**config.mk**
```make
export PLATFORM = ihp-sg13g2
export DESIGN_NAME = uart_tx_arb_flat
export DESIGN_NICKNAME = d
export VERILOG_FILES = /design/src/rtl/uart_tx_arb_if.sv /design/src/rtl/uart_tx_arb.sv /design/src/flat_wrapper.sv
export SDC_FILE = /design/constraint.sdc
export NUM_CORES = 1
export LEC_CHECK = 0
export BUFFER_PORTS_ARGS = -buffer_cell sg13g2_buf_4
export CORE_AREA = 25 25 106 101
export DETAILED_ROUTE_END_ITERATION = 7
export DIE_AREA = 0 0 131 126
export GPL_ROUTABILITY_DRIVEN = 0
export HOLD_SLACK_MARGIN = 0.06
export PLACE_DENSITY = 0.69
export REMOVE_ABC_BUFFERS = 1
export SYNTH_ARGS = -nofsm -noshare
export SYNTH_HDL_FRONTEND = slang
export SYNTH_SLANG_ARGS = --single-unit
```
**constraint.sdc**
```tcl
create_clock -name i_clk -period 1.4 [get_ports i_clk]
set_clock_uncertainty 0.15 [all_clocks]
set_input_delay 0.28 -clock i_clk [delete_from_list [all_inputs] [get_ports i_clk]]
set_output_delay 0.28 -clock i_clk [all_outputs]
set_load 0.02 [all_outputs]
```
**src/rtl/uart_tx_arb_if.sv**
```systemverilog
// Requester-side and uart_tx-side handshake bundle of the uart_tx packet arbiter.
// master = requesters + uart_tx side, slave = the arbiter.
interface uart_tx_arb_if #(
  parameter int unsigned NUM_SRC   = 4,
  parameter int unsigned DATA_BITS = 8
);
  localparam int unsigned IDW = (NUM_SRC > 1) ? $clog2(NUM_SRC) : 1;

  logic [NUM_SRC*DATA_BITS-1:0] i_src_data;
  logic [NUM_SRC-1:0]           i_src_valid;
  logic [NUM_SRC-1:0]           i_src_last;
  logic [NUM_SRC-1:0]           o_src_ready;
  logic [DATA_BITS-1:0]         o_tx_data;
  logic                         o_tx_valid;
  logic                         i_tx_ready;
  logic [IDW-1:0]               o_grant_id;
  logic                         o_busy;
  logic                         o_abort;

  modport master (
    output i_src_data, i_src_valid, i_src_last, i_tx_ready,
    input  o_src_ready, o_tx_data, o_tx_valid, o_grant_id, o_busy, o_abort
  );

  modport slave (
    input  i_src_data, i_src_valid, i_src_last, i_tx_ready,
    output o_src_ready, o_tx_data, o_tx_valid, o_grant_id, o_busy, o_abort
  );
endinterface

```
**src/rtl/uart_tx_arb.sv**
```systemverilog
// Round-robin packet arbiter sharing one uart_tx byte channel; each packet gets a 0xA<id> header.
// Define UART_TX_ARB_CSUM_EN to append an XOR checksum byte to every non-aborted packet.
module uart_tx_arb #(
  parameter int unsigned NUM_SRC     = 4,
  parameter int unsigned DATA_BITS   = 8,
  parameter int unsigned TIMEOUT_CYC = 1024
) (
  input  logic         i_clk,
  input  logic         i_rst,
  uart_tx_arb_if.slave bus
);
  localparam int unsigned IDW = (NUM_SRC > 1) ? $clog2(NUM_SRC) : 1;
  localparam int unsigned TW  = $clog2(TIMEOUT_CYC);
  localparam logic [TW-1:0] TMO_LAST = TW'(TIMEOUT_CYC - 1);

`ifdef UART_TX_ARB_CSUM_EN
  typedef enum logic [1:0] {IDLE, HDR, DATA, CSUM} state_e;
`else
  typedef enum logic [1:0] {IDLE, HDR, DATA} state_e;
`endif

  state_e               state_q, state_d;
  logic [IDW-1:0]       grant_q, grant_d;
  logic [IDW-1:0]       ptr_q, ptr_d;
  logic [TW-1:0]        tmo_q, tmo_d;
`ifdef UART_TX_ARB_CSUM_EN
  logic [DATA_BITS-1:0] csum_q, csum_d;
`endif

  logic                 src_valid_g;
  logic                 src_last_g;
  logic [DATA_BITS-1:0] src_data_g;
  logic                 tmo_hit;
  logic [IDW-1:0]       pick;
  logic [IDW-1:0]       ptr_next;

  assign src_valid_g = bus.i_src_valid[grant_q];
  assign src_last_g  = bus.i_src_last[grant_q];
  assign src_data_g  = bus.i_src_data[grant_q*DATA_BITS +: DATA_BITS];
  assign tmo_hit     = (state_q == DATA) && !src_valid_g && (tmo_q == TMO_LAST);
  assign ptr_next    = IDW'((32'(grant_q) + 32'd1) % NUM_SRC);

  // First requester at or above ptr (wrapping); scanned downward so the nearest one wins.
  always_comb begin
    pick = ptr_q;
    for (int unsigned i = 0; i < NUM_SRC; i++) begin
      logic [IDW-1:0] idx;
      idx = IDW'((32'(ptr_q) + NUM_SRC - 1 - i) % NUM_SRC);
      if (bus.i_src_valid[idx]) pick = idx;
    end
  end

  always_ff @(posedge i_clk or posedge i_rst) begin
    if (i_rst) state_q <= IDLE;
    else       state_q <= state_d;
  end

  always_ff @(posedge i_clk or posedge i_rst) begin
    if (i_rst) begin
      grant_q <= '0;
      ptr_q   <= '0;
      tmo_q   <= '0;
`ifdef UART_TX_ARB_CSUM_EN
      csum_q  <= '0;
`endif
    end else begin
      grant_q <= grant_d;
      ptr_q   <= ptr_d;
      tmo_q   <= tmo_d;
`ifdef UART_TX_ARB_CSUM_EN
      csum_q  <= csum_d;
`endif
    end
  end

  // Next state, grant, pointer, idle counter and checksum.
  always_comb begin
    state_d = state_q;
    grant_d = grant_q;
    ptr_d   = ptr_q;
    tmo_d   = tmo_q;
`ifdef UART_TX_ARB_CSUM_EN
    csum_d  = csum_q;
`endif
    case (state_q)
      IDLE: begin
        if (|bus.i_src_valid) begin
          grant_d = pick;
          tmo_d   = '0;
`ifdef UART_TX_ARB_CSUM_EN
          csum_d  = '0;
`endif
          state_d = HDR;
        end
      end
      HDR: begin
        if (bus.i_tx_ready) state_d = DATA;
      end
      DATA: begin
        if (src_valid_g) begin
          // A UART stall with valid high holds the idle counter.
          if (bus.i_tx_ready) begin
            tmo_d = '0;
`ifdef UART_TX_ARB_CSUM_EN
            csum_d = csum_q ^ src_data_g;
            if (src_last_g) state_d = CSUM;
`else
            if (src_last_g) begin
              state_d = IDLE;
              ptr_d   = ptr_next;
            end
`endif
          end
        end else if (tmo_hit) begin
          state_d = IDLE;
          ptr_d   = ptr_next;
        end else begin
          tmo_d = tmo_q + TW'(1);
        end
      end
`ifdef UART_TX_ARB_CSUM_EN
      CSUM: begin
        if (bus.i_tx_ready) begin
          state_d = IDLE;
          ptr_d   = ptr_next;
        end
      end
`endif
      default: state_d = IDLE;
    endcase
  end

  // Outputs decoded from state; DATA passes the granted source straight through.
  always_comb begin
    bus.o_tx_valid  = 1'b0;
    bus.o_tx_data   = '0;
    bus.o_src_ready = '0;
    case (state_q)
      HDR: begin
        bus.o_tx_valid = 1'b1;
        bus.o_tx_data  = DATA_BITS'({4'hA, 4'(grant_q)});
      end
      DATA: begin
        bus.o_tx_valid           = src_valid_g;
        bus.o_tx_data            = src_data_g;
        bus.o_src_ready[grant_q] = bus.i_tx_ready;
      end
`ifdef UART_TX_ARB_CSUM_EN
      CSUM: begin
        bus.o_tx_valid = 1'b1;
        bus.o_tx_data  = csum_q;
      end
`endif
      default: ;
    endcase
  end

  assign bus.o_grant_id = grant_q;
  assign bus.o_busy     = (state_q != IDLE);
  assign bus.o_abort    = tmo_hit;
endmodule
```
**src/flat_wrapper.sv**
```systemverilog
// flat-port wrapper written by rule: the top's interface ports become plain ports
module uart_tx_arb_flat 
#(
  parameter int unsigned NUM_SRC     = 4,
  parameter int unsigned DATA_BITS   = 8,
  parameter int unsigned TIMEOUT_CYC = 1024
)
  (i_clk, i_rst, bus_i_src_data, bus_i_src_valid, bus_i_src_last, bus_i_tx_ready, bus_o_src_ready, bus_o_tx_data, bus_o_tx_valid, bus_o_grant_id, bus_o_busy, bus_o_abort);
  uart_tx_arb_if #(.NUM_SRC(NUM_SRC), .DATA_BITS(DATA_BITS)) bus_i ();
  input  logic i_clk;
  input  logic i_rst;
  input wire logic [$bits(bus_i.i_src_data)-1:0] bus_i_src_data;
  input wire logic [$bits(bus_i.i_src_valid)-1:0] bus_i_src_valid;
  input wire logic [$bits(bus_i.i_src_last)-1:0] bus_i_src_last;
  input wire logic [$bits(bus_i.i_tx_ready)-1:0] bus_i_tx_ready;
  output wire logic [$bits(bus_i.o_src_ready)-1:0] bus_o_src_ready;
  output wire logic [$bits(bus_i.o_tx_data)-1:0] bus_o_tx_data;
  output wire logic [$bits(bus_i.o_tx_valid)-1:0] bus_o_tx_valid;
  output wire logic [$bits(bus_i.o_grant_id)-1:0] bus_o_grant_id;
  output wire logic [$bits(bus_i.o_busy)-1:0] bus_o_busy;
  output wire logic [$bits(bus_i.o_abort)-1:0] bus_o_abort;
  assign bus_i.i_src_data = bus_i_src_data;
  assign bus_i.i_src_valid = bus_i_src_valid;
  assign bus_i.i_src_last = bus_i_src_last;
  assign bus_i.i_tx_ready = bus_i_tx_ready;
  assign bus_o_src_ready = bus_i.o_src_ready;
  assign bus_o_tx_data = bus_i.o_tx_data;
  assign bus_o_tx_valid = bus_i.o_tx_valid;
  assign bus_o_grant_id = bus_i.o_grant_id;
  assign bus_o_busy = bus_i.o_busy;
  assign bus_o_abort = bus_i.o_abort;
  uart_tx_arb #(.NUM_SRC(NUM_SRC), .DATA_BITS(DATA_BITS), .TIMEOUT_CYC(TIMEOUT_CYC)) u_core (.i_clk(i_clk), .i_rst(i_rst), .bus(bus_i));
endmodule
```
**ihp-sg13g2_excerpts/config.mk**
```make
# Some lines of ihp-sg13g2/config.mk
# A value set with ?= is a default, which the design's own settings replace.
export DONT_USE_CELLS += \
sg13g2_lgcp_1 \
sg13g2_sighold \
sg13g2_slgcp_1 \
sg13g2_dfrbp_2
export MIN_ROUTING_LAYER    ?= Metal2
export MAX_ROUTING_LAYER    ?= Metal5
```
**ihp-sg13g2_excerpts/tech.lef**
```lef
# Some lines of ihp-sg13g2/lef/sg13g2_tech.lef
LAYER Metal2
  TYPE ROUTING ;
  DIRECTION VERTICAL ;
  PITCH 0.48 ;
  WIDTH 0.20 ;
END Metal2
LAYER Metal3
  TYPE ROUTING ;
  DIRECTION HORIZONTAL ;
  PITCH 0.42 ;
  WIDTH 0.20 ;
END Metal3
LAYER Metal4
  TYPE ROUTING ;
  DIRECTION VERTICAL ;
  PITCH 0.48 ;
  WIDTH 0.20 ;
END Metal4
LAYER Metal5
  TYPE ROUTING ;
  DIRECTION HORIZONTAL ;
  PITCH 0.42 ;
  WIDTH 0.20 ;
END Metal5
# Some lines of ihp-sg13g2/lef/sg13g2_stdcell.lef
SITE CoreSite
  CLASS CORE ;
  SIZE 0.48 BY 3.78 ;
END CoreSite
```
**ihp-sg13g2_excerpts/setRC.tcl**
```tcl
# Some lines of ihp-sg13g2/setRC.tcl
# Resistance in kohm and capacitance in pF, per um of wire. Final timing uses extracted values instead.
set_layer_rc -layer Metal2 -resistance 2.53519E-03 -capacitance 1.69121E-04
set_layer_rc -layer Metal3 -resistance 1.54329E-03 -capacitance 1.82832E-04
set_layer_rc -layer Metal4 -resistance 6.31424E-04 -capacitance 1.66454E-04
set_layer_rc -layer Metal5 -resistance 6.84051E-04 -capacitance 8.57431E-05
set_wire_rc -signal -resistance 2.07259E-03 -capacitance 1.73072E-04
set_wire_rc -clock -resistance 2.48603E-03 -capacitance 1.44812E-04
```
**ihp-sg13g2_excerpts/cells.lib**
```liberty
/* Parts of the Liberty data used for synthesis and timing (excerpt, values as in the source). It
   holds, for a selection of cell families, the type with the most instances after synthesis (run
   1). It also covers part of the worst setup path after synthesis (run 1). Delay tables are given
   for some arcs of that path, cut to the rows and columns near its slews and loads. Further tables
   are examples, with their first few index points only. Everything else is left out. */
/* ihp-sg13g2/lib/sg13g2_stdcell_typ_1p20V_25C.lib */
library (sg13g2_stdcell_typ_1p20V_25C) {
  delay_model : table_lookup;
  capacitive_load_unit (1,pf);
  leakage_power_unit : "1pW";
  time_unit : "1ns";
  voltage_unit : "1V";
  nom_temperature : 25;
  nom_voltage : 1.2;
  operating_conditions (sg13g2_stdcell_typ_1p20V_25C) {
    process : 1;
    temperature : 25;
    voltage : 1.2;
  }
  power_lut_template (POWER_7x7ds1) {
    variable_1 : input_transition_time;
    variable_2 : total_output_net_capacitance;
  }
  lu_table_template (TIMING_DELAY_7x7ds1) {
    variable_1 : input_net_transition;
    variable_2 : total_output_net_capacitance;
  }
  power_lut_template (passive_POWER_7x1ds1) {
    variable_1 : input_transition_time;
  }
  cell (sg13g2_a21oi_1) {
    area : 9.072;
    cell_leakage_power : 114.477;
    pin (Y) {
      direction : "output";
      function : "!((A1*A2)+B1)";
      max_capacitance : 0.3;
    }
    pin (A1) {
      direction : "input";
      capacitance : 0.00301392;
      rise_capacitance : 0.00298592;
      fall_capacitance : 0.00304192;
    }
    pin (A2) {
      direction : "input";
      capacitance : 0.00304949;
      rise_capacitance : 0.00309582;
      fall_capacitance : 0.00300316;
    }
    pin (B1) {
      direction : "input";
      capacitance : 0.00287829;
      rise_capacitance : 0.0029488;
      fall_capacitance : 0.00280779;
    }
  }
  cell (sg13g2_and2_1) {
    area : 9.072;
    pin (X) {
      direction : "output";
      function : "(A*B)";
      max_capacitance : 0.3;
      timing () {
        related_pin : "A";
        timing_sense : positive_unate;
        timing_type : combinational;
        cell_rise (TIMING_DELAY_7x7ds1) {
          index_1 ("0.0186, 0.0966, 0.174");
          index_2 ("0.001, 0.0234");
          values ( \
            "0.0662975, 0.135082", \
            "0.0984872, 0.168245", \
            "0.119611, 0.190195" \
          );
        }
      }
    }
    pin (A) {
      direction : "input";
      capacitance : 0.00254256;
      rise_capacitance : 0.00254437;
      fall_capacitance : 0.00254074;
    }
    pin (B) {
      direction : "input";
      capacitance : 0.00253612;
      rise_capacitance : 0.0025895;
      fall_capacitance : 0.00248274;
    }
  }
  cell (sg13g2_buf_1) {
    area : 7.2576;
    pin (X) {
      direction : "output";
      function : "A";
      max_capacitance : 0.3;
      timing () {
        related_pin : "A";
        timing_sense : positive_unate;
        timing_type : combinational;
        cell_rise (TIMING_DELAY_7x7ds1) {
          index_1 ("0.0966, 0.174");
          index_2 ("0.001, 0.0234, 0.039, 0.0648");
          values ( \
            "0.0829743, 0.149228, 0.192875, 0.26469", \
            "0.103788, 0.170779, 0.214343, 0.286279" \
          );
        }
      }
    }
    pin (A) {
      direction : "input";
      capacitance : 0.00226339;
      rise_capacitance : 0.00229273;
      fall_capacitance : 0.00223405;
    }
  }
  cell (sg13g2_dfrbpq_1) {
    area : 48.9888;
    cell_leakage_power : 510.516;
    pin (Q) {
      direction : "output";
      function : "IQ";
      max_capacitance : 0.3;
      timing () {
        related_pin : "CLK";
        timing_sense : non_unate;
        timing_type : rising_edge;
        cell_rise (TIMING_DELAY_7x7ds1) {
          index_1 ("0.0186, 0.0966, 0.174");
          index_2 ("0.001, 0.0234");
          values ( \
            "0.156312, 0.221556", \
            "0.193883, 0.259702", \
            "0.219552, 0.28525" \
          );
        }
      }
    }
    pin (CLK) {
      direction : "input";
      capacitance : 0.00276968;
      rise_capacitance : 0.00296935;
      fall_capacitance : 0.00253673;
      internal_power () {
        rise_power (passive_POWER_7x1ds1) {
          index_1 ("0.0186, 0.0966, 0.174");
          values ( \
            "0.0110468, 0.0106605, 0.0106869" \
          );
        }
      }
    }
    pin (D) {
      direction : "input";
      capacitance : 0.00141962;
      rise_capacitance : 0.00140953;
      fall_capacitance : 0.00142972;
    }
    pin (RESET_B) {
      direction : "input";
      capacitance : 0.00508666;
      rise_capacitance : 0.00509659;
      fall_capacitance : 0.00507838;
    }
    ff (IQ,IQN) {
      clear : "RESET_B'";
      clocked_on : "CLK";
      next_state : "D";
    }
  }
  cell (sg13g2_inv_1) {
    area : 5.4432;
    cell_leakage_power : 63.0032;
    pin (Y) {
      direction : "output";
      function : "!(A)";
      max_capacitance : 0.3;
    }
    pin (A) {
      direction : "input";
      capacitance : 0.00286745;
      rise_capacitance : 0.0029192;
      fall_capacitance : 0.00281571;
    }
  }
  cell (sg13g2_nor2b_1) {
    area : 9.072;
    pin (Y) {
      direction : "output";
      function : "!(A+!B_N)";
      max_capacitance : 0.3;
      timing () {
        related_pin : "A";
        timing_sense : negative_unate;
        timing_type : combinational;
        cell_rise (TIMING_DELAY_7x7ds1) {
          index_1 ("0.0186, 0.0966");
          index_2 ("0.001, 0.0234");
          values ( \
            "0.035322, 0.168088", \
            "0.0582541, 0.20336" \
          );
        }
      }
    }
    pin (A) {
      direction : "input";
      capacitance : 0.00292348;
      rise_capacitance : 0.00299738;
      fall_capacitance : 0.00284958;
    }
    pin (B_N) {
      direction : "input";
      capacitance : 0.00226593;
      rise_capacitance : 0.00229613;
      fall_capacitance : 0.00223574;
    }
  }
  cell (sg13g2_o21ai_1) {
    area : 9.072;
    cell_leakage_power : 126.64;
    pin (Y) {
      direction : "output";
      function : "!((A1+A2)*B1)";
      max_capacitance : 0.3;
      internal_power () {
        related_pin : "B1";
        rise_power (POWER_7x7ds1) {
          index_1 ("0.0186, 0.0966");
          index_2 ("0.001, 0.0234, 0.039");
          values ( \
            "0.00172614, 0.00224959, 0.00224182", \
            "0.00156982, 0.00200902, 0.00204874" \
          );
        }
      }
    }
    pin (A1) {
      direction : "input";
      capacitance : 0.00337155;
      rise_capacitance : 0.00346418;
      fall_capacitance : 0.00327892;
    }
    pin (A2) {
      direction : "input";
      capacitance : 0.0033406;
      rise_capacitance : 0.00352754;
      fall_capacitance : 0.00315366;
    }
    pin (B1) {
      direction : "input";
      capacitance : 0.00320963;
      rise_capacitance : 0.00329962;
      fall_capacitance : 0.00311964;
    }
  }
}
```
Word-level counts from Yosys, hierarchy flattened
Cells that the tools add are included.
{ "op_classes": {"n_bitwise": 1, "shifts": 1, "n_reduce_logical": 13, "muxes": 37, "multipliers": 0, "div_mod_pow": 0, "magnitude_cmp": 6, "eq_ne": 11, "add_sub_neg": 7} }
{ "op_table": {"columns": ["cell", "count"], "rows": [
  ["$mux 10", 4],
  ["$shiftx 32x6->8", 1],
  ["$mux 2", 14],
  ["$pmux 10 s2", 1],
  ["$pmux 8 s2", 1],
  ["$lt 2x3->1 const B", 5],
  ["$bmux 1 s2", 6],
  ["$add 10x1->10 const B", 1],
  ["$eq 10x10->1 const B", 1],
  ["$reduce_and 4->1", 2],
  ["$mux 1", 7],
  ["$ne 2x2->1 const B", 3],
  ["$ne 3x2->1 const B", 2],
  ["$ne 3x3->1 const B", 2],
  ["$pmux 2 s3", 1],
  ["$reduce_bool 2->1", 3],
  ["$reduce_and 5->1", 1],
  ["$add 2x1->2 const B", 2],
  ["$and 4x4->4", 1],
  ["$mux 4", 1],
  ["$reduce_or 4->1", 1],
  ["$sub 2x1->2 const B", 2],
  ["$sub 2x2->2 const B", 2],
  ["$logic_and 1x1->1", 3],
  ["9 further kinds", 9]
]} }
{ "word_totals": {"latch_bits": 0, "input_bits": 43, "regBits": 16, "elab_cells": 80, "ram_bits": 0, "rom_bits": 0, "output_inout_bits": 17, "mem_count": 0} }

Longest topological paths before layout
Gate-level depths: netlist (run 1).
{ "depth": {"depth_word": 8, "depth_mapped": 6, "mapped_depth_nobuf": 4} }

Worst setup path before layout (run 1)
OpenSTA, ideal clock, no wires.
{ "synth_timing": {"kind": "reg-to-output", "start": "register u_core.grant_q[0] (netlist: u_core.bus.o_grant_id[0])", "end": "output port bus_o_abort", "path_slack_ns": -0.100, "t_arrival_ns": 1.070, "stages_incl_launch_ff": 6, "n_path_buf": 2, "required_time_ns": 0.970, "path_cell_list": "dfrbpq_1 buf_1 mux4_1 nor2b_1 buf_1 and2_1"} }
{ "synth_via": {"elab_chain_len": 5} }
{ "synth_rtl": {"columns": ["item", "line_no", "text"], "rows": [
  ["from (decl)", "uart_tx_arb.sv:23", "logic [IDW-1:0] grant_q, grant_d;"],
  ["from (signal assigned)", "uart_tx_arb.sv:67", "grant_q <= grant_d;"],
  ["$bmux 1 s2", "uart_tx_arb.sv:37", "assign src_valid_g = bus.i_src_valid[grant_q];"],
  ["$mux 1 (not written as such)", "uart_tx_arb.sv:37", null],
  ["$logic_not 1->1", "uart_tx_arb.sv:40", "assign tmo_hit = (state_q == DATA) && !src_valid_g && (tmo_q == TMO_LAST);"],
  ["$logic_and 1x1->1 (2 in a row)", "uart_tx_arb.sv:40", null],
  ["to (decl)", "flat_wrapper.sv:21", "output wire logic [$bits(bus_i.o_abort)-1:0] bus_o_abort;"]
]} }
Every way passes these cells. The select of a mux whose other input is x is not followed.

Worst setup path in the final report (run 1)
{ "layout_timing": {"start": "register u_core.state_q[1]", "end": "output port bus_o_src_ready[3]"} }
{ "layout_via": {"elab_chain_len": 2} }
{ "layout_rtl": {"columns": ["item", "line_no", "text"], "rows": [
  ["from (decl)", "uart_tx_arb.sv:22", "state_e state_q, state_d;"],
  ["from (signal assigned)", "uart_tx_arb.sv:55", "else state_q <= state_d;"],
  ["$eq 2x2->1", "uart_tx_arb.sv:138", "case (state_q)"],
  ["$mux 4", "uart_tx_arb.sv:138", null],
  ["to (decl)", "flat_wrapper.sv:16", "output wire logic [$bits(bus_i.o_src_ready)-1:0] bus_o_src_ready;"]
]} }
Every way passes these cells.

The excerpt's cells in the synthesized netlist (run 1)
{ "synth_cells_by_type": {"columns": ["cell", "count", "area_um2"], "rows": [
  ["dfrbpq_1", 16, 783.8],
  ["inv_1", 16, 87.1],
  ["o21ai_1", 12, 108.9],
  ["a21oi_1", 11, 99.8],
  ["and2_1", 7, 63.5],
  ["buf_1", 7, 50.8],
  ["nor2b_1", 5, 45.4],
  ["types not in the excerpt (18)", 73, 1039.4],
  ["all cells", 147, 2278.6]
]} }

Worst setup path after synthesis (run 1), arc by arc
OpenSTA, ideal clock, no wires.
{ "synth_launch": {"kind": "reg-to-output", "launch_clock_arrival_ns": 0.0000} }
{ "synth_path_arcs": {"columns": ["cell", "pins", "edge_in_out", "in_slew_ns", "load_cap_pF", "arc_delay_ns"], "rows": [
  ["dfrbpq_1", "CLK -> Q", "rise -> rise", 0.0000, 0.0223, 0.2092],
  ["buf_1", "A -> X", "rise -> rise", 0.0989, 0.0419, 0.2017],
  ["mux4_1", "S1 -> X", "rise -> fall", 0.1786, 0.0162, 0.2177],
  ["nor2b_1", "A -> Y", "fall -> rise", 0.0790, 0.0089, 0.1032],
  ["buf_1", "A -> X", "rise -> rise", 0.1000, 0.0306, 0.1703],
  ["and2_1", "A -> X", "rise -> rise", 0.1330, 0.0200, 0.1679]
]} }
{ "synth_path_end": {"t_arrival_ns": 1.0701, "required_time_ns": 0.9700, "path_slack_ns": -0.1001} }

==> results.json, run 1 <==
{
  "place_inst": 223,
  "drv_fanout": 0,
  "final-instance-count-excl-fill": 240,
  "clockRootBuffer": "buf_4",
  "path_cells": "nor2b_2 > buf_8 > nand3_1 > nor2_1 > buf_4",
  "status": "finished, violations left",
  "required_ns": 0.97,
  "rr_startpoint": "u_core.bus.o_grant_id[1]",
  "drt_pass1_iterations": 5,
  "max_cap_viol_count": 0,
  "n_tap_cell": 0,
  "slowest_delay_ns": 0.22,
  "core_sq_um": 5760,
  "gr-total-overflow": 0,
  "relSlewSlack_pct": 90.7,
  "wire_per_inst_microns": 28.6,
  "drive_gt1_share_pct": 37.5,
  "fin_nets": 285,
  "synth-seq-cells": 16,
  "hold_buffers": 0,
  "rsz0062_at_grt": "true",
  "irDropWorstVdd_uv": 7640,
  "syn-cell-area_sq_um": 2280,
  "antenna_found_initial": 0,
  "dp_slack_ns": -0.0398,
  "ys_warn_count": 1,
  "wl_metal3_mm": 3.54,
  "ant_nets": 0,
  "drtIter0Drc": 68,
  "crit_arrival_ns": 0.97,
  "netlist_instances": 147,
  "drt_wl_total_mm": 6.85,
  "powerDensity_nw_per_um2": 710,
  "htreeDepth": 2,
  "area_growth_pct": 59.9,
  "finalMaxSlewViolations": 0,
  "cts_tree": "done",
  "seq_area_frac_synth_pct": 34.4,
  "io_buffers": 59,
  "cts_buffers": 5,
  "clockBufferDepth": 2,
  "grt_pass1_vias": 1469,
  "worstSetupStartpoint": "u_core.state_q[1]",
  "path_buf_inv": 2,
  "cts.clk_slew.worst_paths_ns": 0.04,
  "worstSetupPathType": "flip-flop to output port",
  "metal4_length_microns": 121,
  "grt_pass1_wl_mm": 10.2,
  "diodes": 0,
  "grt_max_degree": 9,
  "dp_hpwl_mm": 5.62,
  "synth.avg_cell_area_sq_um": 15.5,
  "finalSetupViolations": 1,
  "die_area_sq_um": 16500,
  "initial_utilization_pct": 39.6,
  "hp-start": "u_core.tmo_q[3]",
  "crit_path_max_fanout": 6,
  "cpMaxStageDelayCell": "dfrbpq_2",
  "clkSinkCount": 16,
  "setup_ws_ns": -0.00465,
  "viasPerCell": 6.05,
  "p_leak_nw": 168,
  "num_vias": 1452,
  "min_period_over_period_pct": 100,
  "grt_usage_pct": 5.53,
  "yosysUniqueCellTypes": 25,
  "startpoint_type": "flip-flop",
  "violations": "setup timing",
  "ios": 60,
  "hold_viol": 0,
  "finalCoreUtilization_pct": 63.3,
  "wl_metal2_mm": 3.19,
  "fin_crit_ns": 1.40,
  "endpoint_kind": "output port",
  "clock.fmax_ghz": 0.712,
  "p_total_mw": 2.59,
  "die_y_microns": 126,
  "tightest_slew_ns": 0.233,
  "hold_path_class": "flip-flop to flip-flop",
  "clk_latency_ns": 0.18,
  "num_rows": 19,
  "path_delay_family": "simple AND/OR/NAND/NOR gates",
  "fp.dieW_microns": 131,
  "post-route-drc-count": 0
}
-- area by class of cell --
| cell class | count | area, sq um |
|---|---|---|
| Fill cell | 280 | 2110 |
| Clock buffer | 5 | 72.6 |
| Timing Repair Buffer | 97 | 1340 |
| Multi-Input combinational cell | 106 | 1350 |
| Inverter | 16 | 88.9 |
| Sequential cell | 16 | 789 |
-- worst reg2reg max path, stage delays in order, from the launching register on --
cell      delay, ns
dfrbpq_2       0.21
buf_8          0.10
buf_2          0.09
mux4_1         0.23
and3_1         0.10
o21ai_1        0.16
mux2_1         0.20
-- synth_stat cells (all sizes together) --
cell     n  area share (%)
nor4     2            0.96
a21oi   11             4.4
mux4    10              17
nand2    7             2.2
or2      4             1.6
and4     2             1.3
nor3     1            0.40
a22oi    7             3.3
mux2     2             1.6
nand4    4             1.9
a221oi   4             2.5
nand2b   2            0.80
nor2    11             3.5
nor2b    5             2.0
o21ai   12             4.8
dfrbpq  16              34
inv     16             3.8
nand3    7             2.8
xor2     1            0.64
a21o     5             2.8
and3     2             1.1
and2     7             2.8
buf      9             3.7
-- sequential cells by signal, indices dropped and copies added, names as in the netlist --
signal,flops
u_core.tmo_q,10
u_core.bus.o_grant_id,2
u_core.ptr_q,2
u_core.state_q,2
-- routing by layer --
layer   global-route usage [%]  part of all wire (%)  vias up
Metal2                    12.2                    47      666
Metal1                       -                     -      746
Metal5                       0                     0        -
Metal4                       0                   1.8        0
Metal3                    10.1                    52       40
-- cells in the final DEF (no fill, tap or decap), drive strengths merged, types with 5 or more instances in the layout --
master	n
dfrbpq	16
inv	16
nor2b	5
and2	7
nand2	7
a21oi	11
a22oi	7
a21o	5
buf	102
o21ai	12
nand3	7
mux4	10
nor2	11
-- where the power goes --
| part | internal [mW] | switching (mW) |
|---|---|---|
| combinational | 0.912 | 0.619 |
| clock | 0.131 | 0.108 |
| sequential | 0.751 | 0.0682 |
| total | 1.79 | 0.795 |
-- through the flow --
stage | hold slack, ns | cell area [sq um] | setup TNS, ns
3_5_place_dp | 0.144 | 3340 | -0.0998
5_1_grt | 0.176 | 3640 | -0.378
2_1_floorplan | 0.122 | 2200 | -5.26
3_3_place_gp | 0.137 | 3340 | 0
4_1_cts | 0.156 | 3490 | -0.00551
6_report | 0.152 | 3640 | -0.00465
-- kinds of logic (layout without fill, tap and decap cells) --
family / after synthesis / in the layout / synth area share, %
XOR/XNOR: 1 / 1 / 0.637
flip-flops: 16 / 16 / 34.4
multiplexers: 12 / 12 / 18.3
AO/OA/AOI/OAI: 39 / 39 / 17.8
buffers and inverters: 25 / 118 / 7.48
AND/OR/NAND/NOR: 54 / 54 / 21.3
-- path summary, 6_finish.rpt --
| kind | endpoint | slack, ns | cells after the start |
|---|---|---|---|
| setup / recovery | bus_o_src_ready[3] | -0.005 | 5 |
| max in group asynchronous | u_core.tmo_q[4] | 0.62 | 3 |
| setup reg to reg | u_core.ptr_q[0] | 0.04 | 6 |
| hold / removal | u_core.tmo_q[3] | 0.15 | 2 |
| min in group asynchronous | u_core.tmo_q[9] | 0.20 | 2 |
| hold reg to reg | u_core.tmo_q[3] | 0.15 | 2 |
-- repair_timing --
item	in CTS	in global routing
pin swaps	3	11
resized for setup	10	16
setup endpoints to repair	14	18
setup buffers	6	6
cloned	0	0
Note: power is estimated with default switching activity, not from simulation.
==> inputs of run 2 (changes only) <==
--- a/config.mk
+++ b/config.mk
@@ -5,13 +5,14 @@
 export SDC_FILE = /design/constraint.sdc
 export NUM_CORES = 1
 export LEC_CHECK = 0
+export ABC_AREA = 1
 export BUFFER_PORTS_ARGS = -buffer_cell sg13g2_buf_4
-export CORE_AREA = 25 25 106 101
+export CORE_AREA = 25 25 107 102
 export DETAILED_ROUTE_END_ITERATION = 7
-export DIE_AREA = 0 0 131 126
+export DIE_AREA = 0 0 132 127
 export GPL_ROUTABILITY_DRIVEN = 0
 export HOLD_SLACK_MARGIN = 0.06
-export PLACE_DENSITY = 0.69
+export PLACE_DENSITY = 0.68
 export REMOVE_ABC_BUFFERS = 1
 export SYNTH_ARGS = -nofsm -noshare
 export SYNTH_HDL_FRONTEND = slang
==> run 2 against run 1 <==
The run still ends with setup timing unresolved; clock power decreased by 2%; global-route usage increased by 0.35 points; total power increased by 9.1%; critical path depth increased by 2; routed wire length increased by 5.4%; register-to-register slack got worse by 0.08 ns; critical endpoint is now bus_o_abort; count of clock-buffer cells in the layout unchanged; first-iteration DRC count increased by 12%.
==> results.json, run 2 <==
{
  "wire_per_inst_microns": 22.3,
  "startpoint_type": "flip-flop",
  "worstSetupPathType": "flip-flop to output port",
  "netlist_instances": 206,
  "synth_commonest_cells": "56 x nand2_1, 25 x inv_1, 19 x a22oi_1, 19 x nor2_1, 16 x dfrbpq_1",
  "n_tap_cell": 0,
  "fin_crit_ns": 1.53,
  "clk_latency_ns": 0.18,
  "ys_warn_count": 1,
  "clockRootBuffer": "buf_4",
  "grt_pass1_wl_mm": 11.0,
  "hold_viol": 0,
  "top_register": "u_core.tmo_q",
  "fin_nets": 368,
  "syn-cell-area_sq_um": 2340,
  "irDropWorstVdd_uv": 24500,
  "clock.fmax_ghz": 0.652,
  "required_ns": 0.97,
  "cts_buffers": 5,
  "finalSetupViolations": 22,
  "viasPerCell": 5.28,
  "layout_common_cells": "60 x buf_4, 41 x buf_1, 39 x nand2_1, 21 x inv_1",
  "drv_fanout": 0,
  "max_cap_viol_count": 0,
  "nFillCells": 296,
  "min_period_over_period_pct": 109,
  "antenna_found_initial": 0,
  "gr-total-overflow": 0,
  "crit_path_max_fanout": 2,
  "final_common_cell": "buf_4",
  "r2r_setup_slack_ns": -0.04,
  "drt_wl_total_mm": 7.22,
  "num_rows": 19,
  "clockBufferDepth": 2,
  "ant_nets": 0,
  "tightest_slew_ns": 0.177,
  "status": "finished, violations left",
  "io_buffers": 59,
  "hold_path_class": "flip-flop to flip-flop",
  "p_leak_nw": 151,
  "core_sq_um": 5830,
  "relSlewSlack_pct": 92.9,
  "post-route-drc-count": 0,
  "grt_usage_pct": 5.87,
  "drt_pass1_iterations": 4,
  "setup_ws_ns": -0.133,
  "seq_area_frac_synth_pct": 33.5,
  "htreeDepth": 2,
  "endpoint_kind": "output port",
  "finalCoreUtilization_pct": 68.5,
  "die_area_sq_um": 16800,
  "diodes": 0,
  "initial_utilization_pct": 40.1,
  "synth.area.top_cells": "dfrbpq_1 34%, nand2_1 17%, a22oi_1 8.8%, nor2_1 5.9%, inv_1 5.8%",
  "yosysTopAreaCellShare_pct": 33.5,
  "final-instance-count-excl-fill": 323,
  "rsz0062_at_grt": "true",
  "postSynth.topFlopCell": "dfrbpq_1",
  "synth_largest_area_cell": "dfrbpq_1",
  "crit_arrival_ns": 1.10,
  "p_total_mw": 2.82,
  "finalMaxSlewViolations": 0,
  "place_inst": 301,
  "fp.dieW_microns": 132,
  "ios": 60,
  "cts_tree": "done",
  "powerDensity_nw_per_um2": 708,
  "drive_gt1_share_pct": 37.8,
  "clkSinkCount": 16,
  "hold_buffers": 0,
  "dp_hpwl_mm": 5.84,
  "yosysMostFrequentCell": "nand2_1",
  "area_growth_pct": 70.7,
  "violations": "setup timing",
  "grt_max_degree": 9,
  "largest_reg_flops": 10,
  "drtIter0Drc": 76,
  "num_vias": 1706,
  "cts.clk_slew.worst_paths_ns": 0.04,
  "die_y_microns": 127,
  "grt_pass1_vias": 1705,
  "synth.avg_cell_area_sq_um": 11.4,
  "yosysUniqueCellTypes": 19,
  "synth-seq-cells": 16
}
-- run 2: cell count changes after synthesis, sizes merged, moves of 4 or more --
cell | previous run | this run
nand3 | 7 | 14
nand2b | 2 | 10
inv | 16 | 27
or2 | 4 | 0
and2 | 7 | 2
buf | 9 | 4
nor2 | 11 | 19
a221oi | 4 | 0
mux4 | 10 | 0
nand2 | 7 | 58
a22oi | 7 | 19
-- run 2: final cells by class --
cell class / count / area [sq um] / area share, %
multi-input cells: 159 / 1480 / 37.1
repair buffers: 116 / 1480 / 37.1
flip-flops and latches: 16 / 793 / 19.9
inverters: 27 / 165 / 4.14
clock buffers: 5 / 72.6 / 1.82
-- run 2: report_power, final --
group | switching [mW] | internal (mW) | total [mW]
registers | 0.0848 | 0.776 | 0.861
clock network | 0.104 | 0.131 | 0.234
logic | 0.856 | 0.873 | 1.73
total | 1.04 | 1.78 | 2.82
-- run 2: kinds of logic after synthesis --
| kind of cell | count (synthesis) | share of synthesized area, % |
|---|---|---|
| AOI/OAI and AO/OA | 44 | 18.8 |
| xor gates and xnor gates | 1 | 0.621 |
| buffers and inverters | 31 | 7.68 |
| DFF | 16 | 33.5 |
| and+or+nand+nor | 114 | 39.3 |
-- run 2: worst paths after layout --
path,from,endpoint,depth (start not counted)
setup / recovery,u_core.tmo_q[1],bus_o_abort,7
hold / removal,u_core.tmo_q[7],u_core.tmo_q[7],2
setup reg to reg,u_core.tmo_q[1],u_core.tmo_q[3],11
hold reg to reg,u_core.tmo_q[7],u_core.tmo_q[7],2
max in group asynchronous,i_rst,u_core.tmo_q[0],3
min in group asynchronous,i_rst,u_core.bus.o_grant_id[0],2
-- run 2: timing repair --
item                       4_1_cts  5_1_grt
gates resized for setup         31       31
pin swaps                        2        8
setup buffers                   13        9
setup endpoints to repair       12       23
-- run 2: metal layers --
metal / up-vias / GRT usage, % / share of wire [%] / wire, microns
Metal5: - / 0 / 0 / 0
Metal4: 0 / 0 / 3.3 / 235
Metal3: 39 / 7.82 / 36 / 2570
Metal2: 737 / 16.9 / 61 / 4410
Metal1: 930 / - / - / -
-- run 2: stage by stage --
| step | setup TNS, ns | cell area, sq um | setup WS (ns) | hold slack [ns] |
|---|---|---|---|---|
| 2_1_floorplan | -0.925 | 2310 | -0.180 | 0.116 |
| 3_3_place_gp | 0 | 3510 | 0.0233 | 0.128 |
| 3_5_place_dp | -0.137 | 3510 | -0.0214 | 0.127 |
| 4_1_cts | -0.712 | 3820 | -0.149 | 0.138 |
| 5_1_grt | -3.09 | 3990 | -0.249 | 0.156 |
| 6_report | -1.02 | 3990 | -0.133 | 0.135 |
-- run 2: worst max-delay path, stage by stage, from the launching register on --
cell and delay [ns]:
dfrbpq_2 0.19, nand2_2 0.06, nor3_2 0.11, nand4_1 0.16
nor3_2 0.12, nand3_1 0.13, inv_1 0.05, buf_4 0.10
==> inputs of run 3 (changes only) <==
--- a/config.mk
+++ b/config.mk
@@ -7,12 +7,12 @@
 export LEC_CHECK = 0
 export ABC_AREA = 1
 export BUFFER_PORTS_ARGS = -buffer_cell sg13g2_buf_4
-export CORE_AREA = 25 25 107 102
+export CORE_AREA = 25 25 102 98
 export DETAILED_ROUTE_END_ITERATION = 7
-export DIE_AREA = 0 0 132 127
+export DIE_AREA = 0 0 127 123
 export GPL_ROUTABILITY_DRIVEN = 0
 export HOLD_SLACK_MARGIN = 0.06
-export PLACE_DENSITY = 0.68
+export PLACE_DENSITY = 0.76
 export REMOVE_ABC_BUFFERS = 1
 export SYNTH_ARGS = -nofsm -noshare
 export SYNTH_HDL_FRONTEND = slang
==> run 3 against run 2 <==
Global-route usage up 0.43 points; the run still ends with setup timing unresolved; critical path depth unchanged; via count up 4.6%; sequential power about the same; clock power about the same; cell count down 0.93%; critical path type unchanged; hold slack better by 0.0050 ns.
==> results.json, run 3 (synthesis results as in run 2) <==
{
  "post-route-drc-count": 0,
  "status": "finished, violations left",
  "layout_common_cells": "61 x buf_4, 50 x nand2_1, 37 x buf_1, 19 x inv_1, 19 x a22oi_1",
  "min_period_over_period_pct": 109,
  "setup_ws_ns": -0.129,
  "core_sq_um": 5190,
  "die_area_sq_um": 15600,
  "hold_buffers": 0,
  "cts.clk_slew.worst_paths_ns": 0.04,
  "viasPerCell": 5.58,
  "die_y_microns": 123,
  "drtIter0Drc": 106,
  "top_register": "u_core.tmo_q",
  "clkSinkCount": 16,
  "finalMaxSlewViolations": 0,
  "design_area_sq_um": 3960,
  "grt_pass1_wl_mm": 11.0,
  "initial_utilization_pct": 45.0,
  "crit_path_max_fanout": 5,
  "endpoint_kind": "output port",
  "ant_nets": 0,
  "largest_reg_flops": 10,
  "io_buffers": 59,
  "grt_pass1_vias": 1706,
  "wire_per_inst_microns": 23.8,
  "antenna_found_initial": 0,
  "finalSetupTns_ns": -0.487,
  "grt_max_degree": 9,
  "p_leak_nw": 116,
  "multi_input_comb_area_sq_um": 1440,
  "drt_wl_total_mm": 7.60,
  "dp_hpwl_mm": 5.89,
  "placed_area_sq_um": 3470,
  "final-instance-count-excl-fill": 320,
  "final_common_cell": "buf_4",
  "whs_ns": 0.140,
  "finalSetupViolations": 9,
  "n_tap_cell": 0,
  "cts_tree": "done",
  "required_ns": 0.97,
  "fin_crit_ns": 1.53,
  "max_cap_viol_count": 0,
  "place_inst": 296,
  "relSlewSlack_pct": 90.2,
  "nFillCells": 233,
  "num_rows": 18,
  "violations": "setup timing",
  "tightest_slew_ns": 0.247,
  "r2r_setup_slack_ns": 0.06,
  "clock.fmax_ghz": 0.654,
  "ios": 60,
  "htreeDepth": 2,
  "clockRootBuffer": "buf_4",
  "clockBufferDepth": 2,
  "hold_viol": 0,
  "fin_nets": 365,
  "area_growth_pct": 69.1,
  "gr-total-overflow": 0,
  "hold_path_class": "flip-flop to flip-flop",
  "drv_fanout": 0,
  "powerDensity_nw_per_um2": 742,
  "fp.dieW_microns": 127,
  "cts_buffers": 5,
  "grt_usage_pct": 6.30,
  "irDropWorstVdd_uv": 14400,
  "clk_latency_ns": 0.19,
  "diodes": 0,
  "register_area_sq_um": 797,
  "worstSetupPathType": "flip-flop to output port",
  "startpoint_type": "flip-flop",
  "num_vias": 1784,
  "rsz0062_at_grt": "true",
  "crit_arrival_ns": 1.10,
  "drive_gt1_share_pct": 36.6,
  "drt_pass1_iterations": 4
}
## run 3: changes by cell type in the layout (fill, tap and decap cells not counted), sizes merged
cell | before | now
buf | 121 | 118
## run 3: cell type report
type                    instances  area share, %
repair buffers                113           37.1
inverters                      27           4.54
multi-input cells             159           36.4
clock buffers                   5           1.83
flip-flops and latches         16           20.1
## run 3: metrics by stage
stage / setup slack (ns) / utilization (%) / total power, mW
2_1_floorplan: -0.180 / - / 1.59
4_1_cts: -0.149 / 71.8 / 2.69
5_1_grt: -0.184 / 76.2 / 3.13
6_report: -0.129 / 76.2 / 2.94
3_3_place_gp: 0.0234 / 66.7 / 2.23
3_5_place_dp: -0.0118 / 66.7 / 2.26
## run 3: power breakdown
group	switching, mW	internal, mW	total [mW]
Sequential	0.0852	0.778	0.863
Clock	0.106	0.131	0.237
Combinational	0.912	0.924	1.84
## run 3: metal layers
| layer | track usage, % | routed length [microns] | vias to the layer above |
|---|---|---|---|
| Metal1 | - | - | 920 |
| Metal2 | 17.5 | 4650 | 791 |
| Metal3 | 8.61 | 2650 | 73 |
| Metal4 | 0 | 306 | 0 |
| Metal5 | 0 | 0 | - |
## run 3: timing repair
item,in CTS,in global routing
pin swaps,4,19
setup endpoints to repair,12,27
setup buffers,9,11
gates resized for setup,28,33
## run 3: worst max-delay path: stages, from the launching register on
cell and delay, ns:
dfrbpq_2 0.22, inv_4 0.04, nand2_2 0.06, o21ai_1 0.12, nor2_2 0.08, buf_2 0.10, o21ai_1 0.14, buf_4 0.15
## run 3: worst paths after layout
kind,cells past startpoint,startpoint,end
min reg2reg,2,u_core.tmo_q[7],u_core.tmo_q[7]
max reg2reg,12,u_core.bus.o_grant_id[1],u_core.tmo_q[1]
min,2,u_core.tmo_q[7],u_core.tmo_q[7]
min in group asynchronous,2,i_rst,u_core.tmo_q[8]
max in group asynchronous,3,i_rst,u_core.tmo_q[6]
max,7,u_core.bus.o_grant_id[0],bus_o_tx_valid
